===== src/rtl/udp_axis_pkg.sv =====
// Shared types for the byte-stream arbiter and its neighbours on the
// SRIO/UDP bridge path. The package provides the arbiter state enum and the
// pad byte that is emitted on a stall timeout.
package udp_axis_pkg;

  typedef enum logic [1:0] {
    IDLE  = 2'd0,
    PASS  = 2'd1,
    FLUSH = 2'd2
  } arb_state_t;

  localparam logic [7:0] PAD_BYTE = 8'h00;

endpackage : udp_axis_pkg


===== src/rtl/rr_pick.sv =====
// Combinational rotate-priority encoder. It grants the first set bit of req,
// searching from index ptr upward and wrapping modulo N.
module rr_pick #(
  parameter int N = 4,
  parameter int W = $clog2(N)
) (
  input  logic [N-1:0] req,
  input  logic [W-1:0] ptr,
  output logic [W-1:0] gnt_id,
  output logic         gnt_any
);

  // The search walks offsets from farthest to nearest, so the requester
  // nearest to ptr overwrites all the others.
  always_comb begin
    logic [W-1:0] idx;
    idx     = '0;
    gnt_id  = '0;
    gnt_any = |req;
    for (int k = N - 1; k >= 0; k--) begin
      idx    = W'((int'(ptr) + k) % N);
      gnt_id = req[idx] ? idx : gnt_id;
    end
  end

endmodule : rr_pick


===== src/rtl/axis8_pkt_arbiter.sv =====
// axis8_pkt_arbiter: packet-granular round-robin arbiter onto one 8-bit
// AXI-Stream byte path. The arbiter holds a grant for a whole packet. When a
// packet reaches MAX_PKT_LEN bytes it forces tlast and then drains the rest of
// that source packet.
// Optional feature macro: ARB_STALL_TIMEOUT_EN. When this macro is defined and
// the granted source stalls for TIMEOUT_CYC cycles, the arbiter ends the
// packet with a pad byte. It then drains the rest of that source packet.
module axis8_pkt_arbiter
  import udp_axis_pkg::*;
#(
  parameter int N_SRC       = 4,
  parameter int MAX_PKT_LEN = 1500,
  parameter int LEN_W       = 11,
  parameter int TIMEOUT_CYC = 256,
  parameter int SRC_W       = $clog2(N_SRC)
) (
  input  logic               clk,
  input  logic               reset,
  input  logic [N_SRC*8-1:0] s_tdata,
  input  logic [N_SRC-1:0]   s_tvalid,
  input  logic [N_SRC-1:0]   s_tlast,
  output logic [N_SRC-1:0]   s_tready,
  output logic [7:0]         m_tdata,
  output logic               m_tvalid,
  output logic               m_tlast,
  input  logic               m_tready,
  output logic [SRC_W-1:0]   m_tsrc,
  output logic               grant_active,
  output logic               pkt_trunc
);

  arb_state_t       state_q, state_d;
  logic [SRC_W-1:0] src_q, src_d;
  logic [SRC_W-1:0] ptr_q, ptr_d;
  logic [LEN_W-1:0] cnt_q, cnt_d;

  logic [SRC_W-1:0] gnt_id_s;
  logic             gnt_any_s;
  logic [7:0]       sel_data_s;
  logic             sel_valid_s;
  logic             sel_last_s;
  logic             at_max_s;
  logic             pad_active_s;
  logic             xfer_s;
  logic [SRC_W-1:0] ptr_next_s;

  rr_pick #(
    .N (N_SRC),
    .W (SRC_W)
  ) u_rr_pick (
    .req     (s_tvalid),
    .ptr     (ptr_q),
    .gnt_id  (gnt_id_s),
    .gnt_any (gnt_any_s)
  );

  // This block selects the data and control of the granted source. It is
  // zero-latency because the path has no buffering.
  always_comb begin
    sel_data_s  = s_tdata[{src_q, 3'b000} +: 8];
    sel_valid_s = s_tvalid[src_q];
    sel_last_s  = s_tlast[src_q];
  end

  assign at_max_s   = (cnt_q == LEN_W'(MAX_PKT_LEN - 1));
  assign ptr_next_s = (src_q == SRC_W'(N_SRC - 1)) ? '0 : src_q + SRC_W'(1);
  assign xfer_s     = (state_q == PASS) && !pad_active_s && sel_valid_s && m_tready;
  assign m_tsrc     = src_q;

`ifdef ARB_STALL_TIMEOUT_EN
  localparam int STALL_W = $clog2(TIMEOUT_CYC + 1);

  logic [STALL_W-1:0] stall_q, stall_d;
  logic               pad_q, pad_d;

  // This block is the stall watchdog. It counts idle cycles of the granted
  // source and arms the pad beat when the limit is reached.
  always_comb begin
    stall_d = stall_q;
    pad_d   = pad_q;
    if (state_q != PASS) begin
      stall_d = '0;
      pad_d   = 1'b0;
    end else if (pad_q) begin
      if (m_tready) begin
        pad_d   = 1'b0;
        stall_d = '0;
      end else begin
        pad_d   = 1'b1;
      end
    end else if (xfer_s) begin
      stall_d = '0;
    end else if (!sel_valid_s) begin
      if (stall_q == STALL_W'(TIMEOUT_CYC - 1)) begin
        stall_d = '0;
        pad_d   = 1'b1;
      end else begin
        stall_d = stall_q + STALL_W'(1);
      end
    end else begin
      stall_d = stall_q;
    end
  end

  // This block holds the watchdog state registers.
  always_ff @(posedge clk) begin
    if (reset) begin
      stall_q <= '0;
      pad_q   <= 1'b0;
    end else begin
      stall_q <= stall_d;
      pad_q   <= pad_d;
    end
  end

  assign pad_active_s = pad_q;
`else
  assign pad_active_s = 1'b0;
`endif

  // This block decodes the arbiter FSM. It produces the next state and the
  // output-side handshakes.
  always_comb begin
    state_d      = state_q;
    src_d        = src_q;
    ptr_d        = ptr_q;
    cnt_d        = cnt_q;
    s_tready     = '0;
    m_tdata      = 8'h00;
    m_tvalid     = 1'b0;
    m_tlast      = 1'b0;
    pkt_trunc    = 1'b0;
    grant_active = 1'b0;
    case (state_q)
      IDLE: begin
        if (gnt_any_s) begin
          src_d   = gnt_id_s;
          cnt_d   = '0;
          state_d = PASS;
        end else begin
          state_d = IDLE;
        end
      end
      PASS: begin
        grant_active = 1'b1;
        if (pad_active_s) begin
          // The pad beat stands in for the stalled source's byte and closes the packet.
          m_tdata  = PAD_BYTE;
          m_tvalid = 1'b1;
          m_tlast  = 1'b1;
          if (m_tready) begin
            pkt_trunc = 1'b1;
            cnt_d     = '0;
            state_d   = FLUSH;
          end else begin
            state_d   = PASS;
          end
        end else begin
          m_tdata          = sel_data_s;
          m_tvalid         = sel_valid_s;
          m_tlast          = sel_last_s | at_max_s;
          s_tready[src_q]  = m_tready;
          if (xfer_s) begin
            if (sel_last_s) begin
              // A source tlast is a normal end, even on the final allowed byte.
              state_d = IDLE;
              ptr_d   = ptr_next_s;
              cnt_d   = '0;
            end else if (at_max_s) begin
              pkt_trunc = 1'b1;
              cnt_d     = '0;
              state_d   = FLUSH;
            end else begin
              cnt_d     = cnt_q + LEN_W'(1);
            end
          end else begin
            state_d = PASS;
          end
        end
      end
      FLUSH: begin
        // The arbiter drops the rest of the source packet without presenting it downstream.
        s_tready[src_q] = 1'b1;
        if (sel_valid_s && sel_last_s) begin
          state_d = IDLE;
          ptr_d   = ptr_next_s;
        end else begin
          state_d = FLUSH;
        end
      end
      default: begin
        state_d = IDLE;
      end
    endcase
  end

  // This block holds the FSM, grant and byte-count registers. Reset drops any
  // grant that is in progress.
  always_ff @(posedge clk) begin
    if (reset) begin
      state_q <= IDLE;
      src_q   <= '0;
      ptr_q   <= '0;
      cnt_q   <= '0;
    end else begin
      state_q <= state_d;
      src_q   <= src_d;
      ptr_q   <= ptr_d;
      cnt_q   <= cnt_d;
    end
  end

endmodule : axis8_pkt_arbiter


===== config.mk =====
export PLATFORM = ihp-sg13g2
export DESIGN_NAME = axis8_pkt_arbiter
export DESIGN_NICKNAME = d
export VERILOG_FILES = /design/src/rtl/udp_axis_pkg.sv /design/src/rtl/rr_pick.sv /design/src/rtl/axis8_pkt_arbiter.sv
export SDC_FILE = /design/constraint.sdc
export NUM_CORES = 1
export LEC_CHECK = 0
export BUFFER_PORTS_ARGS = -buffer_cell sg13g2_buf_2
export CAP_MARGIN = 25
export CORE_MARGIN = 22
export CORE_UTILIZATION = 51
export DETAILED_ROUTE_END_ITERATION = 12
export GPL_ROUTABILITY_DRIVEN = 0
export PLACE_DENSITY = 0.91
export SETUP_SLACK_MARGIN = 0.5
export SLEW_MARGIN = 20
export SYNTH_ARGS = -nofsm -noshare
export SYNTH_HDL_FRONTEND = slang
export SYNTH_HIERARCHICAL = 1
export SYNTH_SLANG_ARGS = --single-unit

===== constraint.sdc =====
create_clock -name clk -period 1.4 [get_ports clk]
set_input_delay 0.28 -clock clk [delete_from_list [all_inputs] [get_ports clk]]
set_output_delay 0.28 -clock clk [all_outputs]
set_load 0.01 [all_outputs]

==> results.toml, run 1 <==
[outcome]
failed_checks = "negative setup slack"
status = "complete, but fails checks"

[setup_path]
critPathCaptureType = "register"
cpLargestDelayFamily = "simple AND/OR/NAND/NOR gates"
worstPathArrival_ns = 1.53
cpMostUsedCell = "buf_1"
critPathMaxStageDelay_ns = 0.27
crit_buf_inv = 5
worstSetupPathType = "reg2reg"
slowest_stage = "mux4_1"
worstPathMaxFanout = 5
critPathLaunchType = "register"
crit_chain = "mux4_1, nand3_1, nor2_2, buf_1, buf_1, buf_2, buf_2, buf_1, nand3b_1, a21oi_2"
crit_required_ns = 1.46

[synthesis]
synth_most_common_cell = "a21oi_1"
synthTopCellsByArea = "dfrbpq_1, mux4_1, a21oi_1, nor3_1, and2_1"
synth.top_cell.area_share_pct = 32.2
synth_cell_types = 34
synth_ff_type = "dfrbpq_1"
syn_inst = 169
syn_area_um2 = 2590
synth_area_per_cell_um2 = 15.3
synth-seq-cells = 17
ys_warn_count = 4
synth_common_cells = "a21oi_1, dfrbpq_1, nor3_1, and2_1, nor2_1"
yosysTopAreaCell = "dfrbpq_1"
seq_area_frac_synth_pct = 32.2

[clocking]
clk_pin_slew_ns = 0.04
clkSinkCount = 17
clockBufferDepth = 2
cts_made_buffers = 5
cts_tree = "built"
clk_latency_ns = 0.18
cts_hold_buffers = 0
htreeDepth = 2
cts-root-buf = "buf_4"

[drt]
routedLengthmetal2_mm = 4.72
wl_mm = 9.43
drcViolationCount = 0
vias = 2039
wl_metal3_mm = 3.34
wl_metal4_mm = 1.32
wl_per_cell_um = 30.1
final_antenna_net_count = 0
drt_iter0_drc = 265
drt-vias-per-instance = 6.51
first_pass_iters = 4

[timing]
setup_viol = 3
finalCritPeriodShare_pct = 105
drv_fanout = 0
skew_ns = 0.00472
rsz0062_at_grt = "yes"
slew_viol_final = 0
worstMarginPinSlew_ns = 0.207
worst_slack_ns = -0.0670
hold_viol_final = 0
fmax_mhz = 682
maxSlewHeadroom_pct = 91.8
finalCriticalPeriod_ns = 1.47

[die]
floorplan.initialDensity_pct = 53.6
die_x_um = 115
tapCellCount = 0
num_rows = 18
ios = 61
die_h_um = 115
dieArea_um2 = 13300
core_area_um2 = 4830

[power]
vdd_ir_drop_max_uv = 3510
power.density_nw_per_um2 = 315
pwr-share-comb_pct = 27.1
switching_power_uw = 292
p_int_uw = 992
switching_share_pct = 22.7
pwr-share-seq_pct = 52.7
power_frac_clock_pct = 20.3
leakage_uw = 0.0875

[placed_design]
hpwl_mm = 5.29
dpl.cell_count = 255
place_ws_ns = 0.0887
io_buffers = 60

[finish]
ff_latch_area_um2 = 849
areaGrowthSynthToFinish_pct = 57.4
nets = 355
antenna_cells = 0
fillers = 154
drive_gt1_share_pct = 39.9
multi_input_area_um2 = 1690
final_cells = 313

[hold_path]
hold_class = "in2reg"

[job]
max-cap-violations = 0

[global_routing]
antenna_found_initial = 0
grt_pass1_wl_mm = 11.5
grt_remaining_overflow = 0
grt_max_degree = 9
grt_pass1_vias = 1706
track_usage_pct = 7.73
-- registers in the layout, summed over array words and instances (netlist names) --
register,flops
cnt_q,11
m_tsrc,2
ptr_q,2
state_q,2
-- what timing repair did --
| action | CTS | global route |
|---|---|---|
| endpoints found under the setup margin | 33 | 35 |
| setup buffers | 38 | 12 |
| pin swaps | 6 | 20 |
| gates resized for setup | 32 | 26 |
-- metal layers --
| metal | track usage, % | part of all wire, % |
|---|---|---|
| Metal2 | 22.5 | 50 |
| Metal3 | 9.86 | 35 |
| Metal4 | 0.282 | 14 |
| Metal5 | 0 | 0.53 |
-- layout by cell type, fill, tap and decap left out, types with 3 or more instances in the layout --
cell type  netlist  layout
or2_1            3       3
mux4_1          10      10
buf_1            5      47
or4_1            5       5
and2_1          12      12
nand2_2          1       3
o21ai_1         10      10
inv_1            9      12
a22oi_1          3       3
nor2b_1          5       4
buf_2            2      71
a21oi_2          0       4
tiehi            1      17
a21oi_1         20      16
buf_4            1       7
nand2_1         10       8
nor2_2           2       7
nand3_1          6       6
buf_8            0       7
nor2_1          11       6
dfrbpq_2         0       9
dfrbpq_1        17       8
nor3_2           0       8
nand4_1          5       5
nor3_1          13       5
-- per-stage QoR --
step           util, %  area (µm²)  setup TNS (ns)  hold slack, ns  total power [µW]
2_1_floorplan        -        2760               0           0.295               849
3_3_place_gp      68.1        3290               0           0.313               923
3_5_place_dp      68.1        3290               0           0.325               929
4_1_cts           79.1        3820               0           0.244              1220
5_1_grt           84.3        4080          -0.507           0.246              1330
6_report          84.3        4080          -0.106           0.258              1280
-- final cells by class --
| cell class | instances | share of cell area (%) |
|---|---|---|
| inverter | 9 | 1.20 |
| timing repair buffer | 129 | 31.2 |
| tie | 17 | 3.03 |
| multi-input combinational | 133 | 41.6 |
| clock buffer | 5 | 1.78 |
| sequential | 17 | 20.8 |
| clock inverter | 3 | 0.401 |
-- worst paths after layout --
path	start	to	slack [ns]	cells after the start
worst min register to register	ptr_q[0]$_SDFFE_PP0P_	ptr_q[0]$_SDFFE_PP0P_	0.34	2
worst max register to register	m_tsrc[0]$_SDFFE_PP0P_	cnt_q[1]$_SDFFE_PP0P_	-0.07	10
worst max-delay path	m_tsrc[0]$_SDFFE_PP0P_	cnt_q[1]$_SDFFE_PP0P_	-0.07	10
worst min-delay path	reset	cnt_q[1]$_SDFFE_PP0P_	0.26	2
-- power by group through the flow --
stage | clock, µW | sequential (µW) | combinational [µW]
finish | 260 | 676 | 347
global route | 287 | 675 | 367
CTS | 258 | 675 | 290
detailed placement | 0 | 683 | 246
global placement | 0 | 683 | 240
floorplan | 0 | 680 | 169
-- kinds of logic after synthesis --
| family | share of synthesized area, % |
|---|---|
| flip-flops | 32.2 |
| buffers and inverters | 6.31 |
| AND/OR/NAND/NOR | 32.4 |
| other | 0.280 |
| multiplexers | 15.4 |
| AO/OA/AOI/OAI | 12.9 |
| XOR/XNOR | 0.561 |
No activity file was read; power rests on OpenSTA's default activity.
==> inputs of run 2 (changes only) <==
==> constraint.sdc (replaced) <==
create_clock -name clk -period 1.4 [get_ports clk]
set_input_delay 0.28 -clock clk [delete_from_list [all_inputs] [get_ports clk]]
set_output_delay 0.28 -clock clk [all_outputs]
set_load 0.02 [all_outputs]
==> results.toml, run 2 (synthesis results as in run 1) <==
[outcome]
status = "complete, but fails checks"
failed_checks = "negative setup slack"

[finish]
antenna_cells = 0
drive_gt1_share_pct = 43.3
stdcell_area_um2 = 4450
largest-register = "cnt_q"
fillers = 101
areaGrowthSynthToFinish_pct = 72.0
layout_commonest_cell = "buf_2"
largest_register_ffs = 11
nets = 354
mostFrequentLayoutCells = "buf_2, buf_1, buf_8"
final_cells = 312

[global_routing]
grt_pass1_vias = 1891
grt_pass1_wl_mm = 14.1
grt_remaining_overflow = 0
track_usage_pct = 9.53
grt_max_degree = 9
antenna_found_initial = 0

[timing]
hold_ws_ns = 0.270
setup_viol = 8
skew_ns = 0.00413
worstMarginPinSlew_ns = 0.203
finalSetupTns_ns = -0.157
finalCritPeriodShare_pct = 103
maxSlewHeadroom_pct = 91.9
finalCriticalPeriod_ns = 1.44
fmax_mhz = 693
slew_viol_final = 0
worst_slack_ns = -0.0435
hold_viol_final = 0
drv_fanout = 0
rsz0062_at_grt = "yes"

[drt]
wl_mm = 12.0
drt_iter0_drc = 309
drt-vias-per-instance = 7.30
first_pass_iters = 4
vias = 2279
wl_per_cell_um = 38.3
final_antenna_net_count = 0
drcViolationCount = 0

[die]
die_x_um = 115
ios = 61
core_area_um2 = 4830
tapCellCount = 0
dieArea_um2 = 13300
die_h_um = 115
floorplan.initialDensity_pct = 53.6
num_rows = 18

[placed_design]
dpl.cell_count = 257
hpwl_mm = 5.73
dpl_cell_area_um2 = 3320
io_buffers = 60

[setup_path]
critPathMaxStageDelay_ns = 0.26
worstPathArrival_ns = 1.51
cpLargestDelayFamily = "simple AND/OR/NAND/NOR gates"
worstPathMaxFanout = 6
critPathLaunchType = "register"
worstSetupPathType = "reg2reg"
crit_chain = "mux4_1, nand2b_2, buf_1, buf_8, buf_2, or2_1, or4_1, a21oi_1"
critPathCaptureType = "register"
crit_buf_inv = 3
crit_required_ns = 1.47
slowest_stage = "mux4_1"

[power]
pwr-share-seq_pct = 47.0
power_frac_clock_pct = 19.4
p_int_uw = 1070
pwr-share-comb_pct = 33.6
p_total_uw = 1440
power.density_nw_per_um2 = 323
leakage_uw = 0.0825
switching_share_pct = 25.2
switching_power_uw = 362
vdd_ir_drop_max_uv = 2990

[clocking]
cts_hold_buffers = 0
clk_pin_slew_ns = 0.04
cts-root-buf = "buf_4"
htreeDepth = 2
clk_latency_ns = 0.20
clkSinkCount = 17
cts_made_buffers = 5
clockBufferDepth = 2
cts_tree = "built"

[job]
max-cap-violations = 0

[hold_path]
hold_class = "in2reg"
## run 2: worst paths after layout
| check | start | to | slack (ns) | cells past startpoint |
|---|---|---|---|---|
| min | reset | m_tsrc[1]$_SDFFE_PP0P_ | 0.27 | 2 |
| max reg2reg | m_tsrc[0]$_SDFFE_PP0P_ | cnt_q[8]$_SDFFE_PP0P_ | -0.04 | 8 |
| min reg2reg | ptr_q[0]$_SDFFE_PP0P_ | ptr_q[0]$_SDFFE_PP0P_ | 0.37 | 2 |
| max | m_tsrc[0]$_SDFFE_PP0P_ | cnt_q[8]$_SDFFE_PP0P_ | -0.04 | 8 |
## run 2: final cells by class
| cell class | instances | area, µm² | area share [%] |
|---|---|---|---|
| flip-flops and latches | 17 | 846 | 19.0 |
| clock buffers | 5 | 72.6 | 1.63 |
| multi-input cells | 133 | 1700 | 38.2 |
| inverters | 9 | 56.2 | 1.26 |
| clock inverters | 3 | 16.3 | 0.367 |
| tie cells | 17 | 123 | 2.77 |
| repair buffers | 128 | 1640 | 36.8 |
## run 2: per-layer routing
layer / track usage, % / vias to the layer above / wire length, µm
Metal5: 0 / - / 89
Metal1: - / 910 / -
Metal4: 1.90 / 22 / 2570
Metal3: 11.0 / 304 / 3690
Metal2: 27.7 / 1043 / 5610
## run 2: timing repair
item / 4_1_cts / 5_1_grt
pin swaps: 16 / 25
endpoints found under the setup margin: 33 / 35
setup buffers: 27 / 20
endpoints found under the hold margin: 0 / 0
resized for setup: 54 / 29
## run 2: stage by stage
step	util [%]	setup slack (ns)
global route	92.2	-0.0869
finish	92.2	-0.0435
detailed placement	68.8	0.0481
CTS	82.9	0.0443
floorplan	-	0.138
global placement	68.8	0.0938
## run 2: power groups by stage
stage	sequential, µW	clock [µW]	combinational (µW)
2_1_floorplan	681	0	181
3_3_place_gp	683	0	254
3_5_place_dp	683	0	264
4_1_cts	674	262	359
5_1_grt	675	294	499
6_report	676	279	482
==> inputs of run 3 (changes only) <==
Settings changed: RECOVER_POWER from default to 100.
==> results.toml, run 3 (synthesis results as in run 1) <==
[setup_path]
crit_required_ns = 1.47
worstPathArrival_ns = 1.51
worstSetupPathType = "reg2reg"
critPathLaunchType = "register"
worstPathMaxFanout = 6
critPathCaptureType = "register"

[placed_design]
io_buffers = 60
dpl_cell_area_um2 = 3320
dpl.cell_count = 257
place_ws_ns = 0.0481
hpwl_mm = 5.73

[finish]
largest-register = "cnt_q"
layout_commonest_cell = "buf_2"
mostFrequentLayoutCells = "buf_2, buf_1, buf_8"
antenna_cells = 0
largest_register_ffs = 11
ff_latch_area_um2 = 846
stdcell_area_um2 = 4450
nets = 354
areaGrowthSynthToFinish_pct = 71.9
final_cells = 312
fillers = 102
multi_input_area_um2 = 1700
fin_util_pct = 92.1
drive_gt1_share_pct = 42.9

[global_routing]
grt_max_degree = 9
grt_remaining_overflow = 0
antenna_found_initial = 0
grt_pass1_wl_mm = 14.1
track_usage_pct = 9.53
grt_pass1_vias = 1891

[drt]
wl_mm = 12.0
wl_per_cell_um = 38.3
drcViolationCount = 0
drt-vias-per-instance = 7.32
drt_iter0_drc = 312
vias = 2283
final_antenna_net_count = 0
first_pass_iters = 4

[timing]
skew_ns = 0.00380
slew_viol_final = 0
worst_slack_ns = -0.0433
maxSlewHeadroom_pct = 91.8
finalCritPeriodShare_pct = 103
drv_fanout = 0
fmax_mhz = 693
setup_viol = 8
worstMarginPinSlew_ns = 0.207
rsz0062_at_grt = "yes"
hold_viol_final = 0
finalCriticalPeriod_ns = 1.44
hold_ws_ns = 0.269

[clocking]
clockBufferDepth = 2
cts_tree = "built"
clk_pin_slew_ns = 0.04
clkSinkCount = 17
htreeDepth = 2
clk_latency_ns = 0.20
cts_made_buffers = 5
cts_hold_buffers = 0
cts-root-buf = "buf_4"

[hold_path]
hold_class = "in2reg"

[die]
die_h_um = 115
die_x_um = 115
tapCellCount = 0
dieArea_um2 = 13300
core_area_um2 = 4830
ios = 61
floorplan.initialDensity_pct = 53.6
num_rows = 18

[job]
max-cap-violations = 0

[power]
power.density_nw_per_um2 = 323
vdd_ir_drop_max_uv = 2990
leakage_uw = 0.0824

[outcome]
failed_checks = "negative setup slack"
status = "complete, but fails checks"
run 3: critical path, stage by stage (launching register included):
cell,delay (ns)
dfrbpq_2,0.25
mux4_1,0.26
nand2b_2,0.14
buf_1,0.11
buf_8,0.09
buf_2,0.10
or2_1,0.12
or4_1,0.16
a21oi_1,0.08
run 3: where the power goes:
group	total, µW	switching (µW)	internal (µW)
Combinational	482	213	269
Sequential	675	7.94	668
Clock	280	142	138
Total	1440	363	1070
run 3: repair_timing:
| item | 4_1_cts | 5_1_grt |
|---|---|---|
| pin swaps | 16 | 25 |
| gates resized for setup | 54 | 29 |
| endpoints found under the hold margin | 0 | 0 |
| setup buffers | 27 | 20 |
| setup endpoints to repair | 33 | 35 |
| gates cloned | 0 | 0 |
run 3: final timing paths:
| kind | cells after the start | to | from | slack [ns] |
|---|---|---|---|---|
| hold reg to reg | 2 | cnt_q[1]$_SDFFE_PP0P_ | cnt_q[1]$_SDFFE_PP0P_ | 0.37 |
| setup reg to reg | 8 | cnt_q[8]$_SDFFE_PP0P_ | m_tsrc[0]$_SDFFE_PP0P_ | -0.04 |
| setup / recovery | 8 | cnt_q[8]$_SDFFE_PP0P_ | m_tsrc[0]$_SDFFE_PP0P_ | -0.04 |
| hold / removal | 2 | m_tsrc[1]$_SDFFE_PP0P_ | reset | 0.27 |
run 3: cell type report:
| type | instances | area share (%) |
|---|---|---|
| tie | 17 | 2.77 |
| timing repair buffer | 128 | 36.9 |
| multi-input combinational | 133 | 38.1 |
| sequential | 17 | 19.0 |
| clock buffer | 5 | 1.63 |
| inverter | 9 | 1.26 |
| clock inverter | 3 | 0.367 |
run 3: per-layer routing:
layer / up-vias / track usage, % / routed length, µm
Metal1: 910 / - / -
Metal4: 21 / 1.90 / 2490
Metal2: 1052 / 27.7 / 5690
Metal3: 300 / 11.0 / 3690
Metal5: - / 0 / 93
run 3: per-stage QoR:
stage               TNS, ns  power (µW)
finish               -0.170        1440
global placement          0         937
global route         -0.600        1470
floorplan                 0         863
CTS                       0        1290
detailed placement        0         947
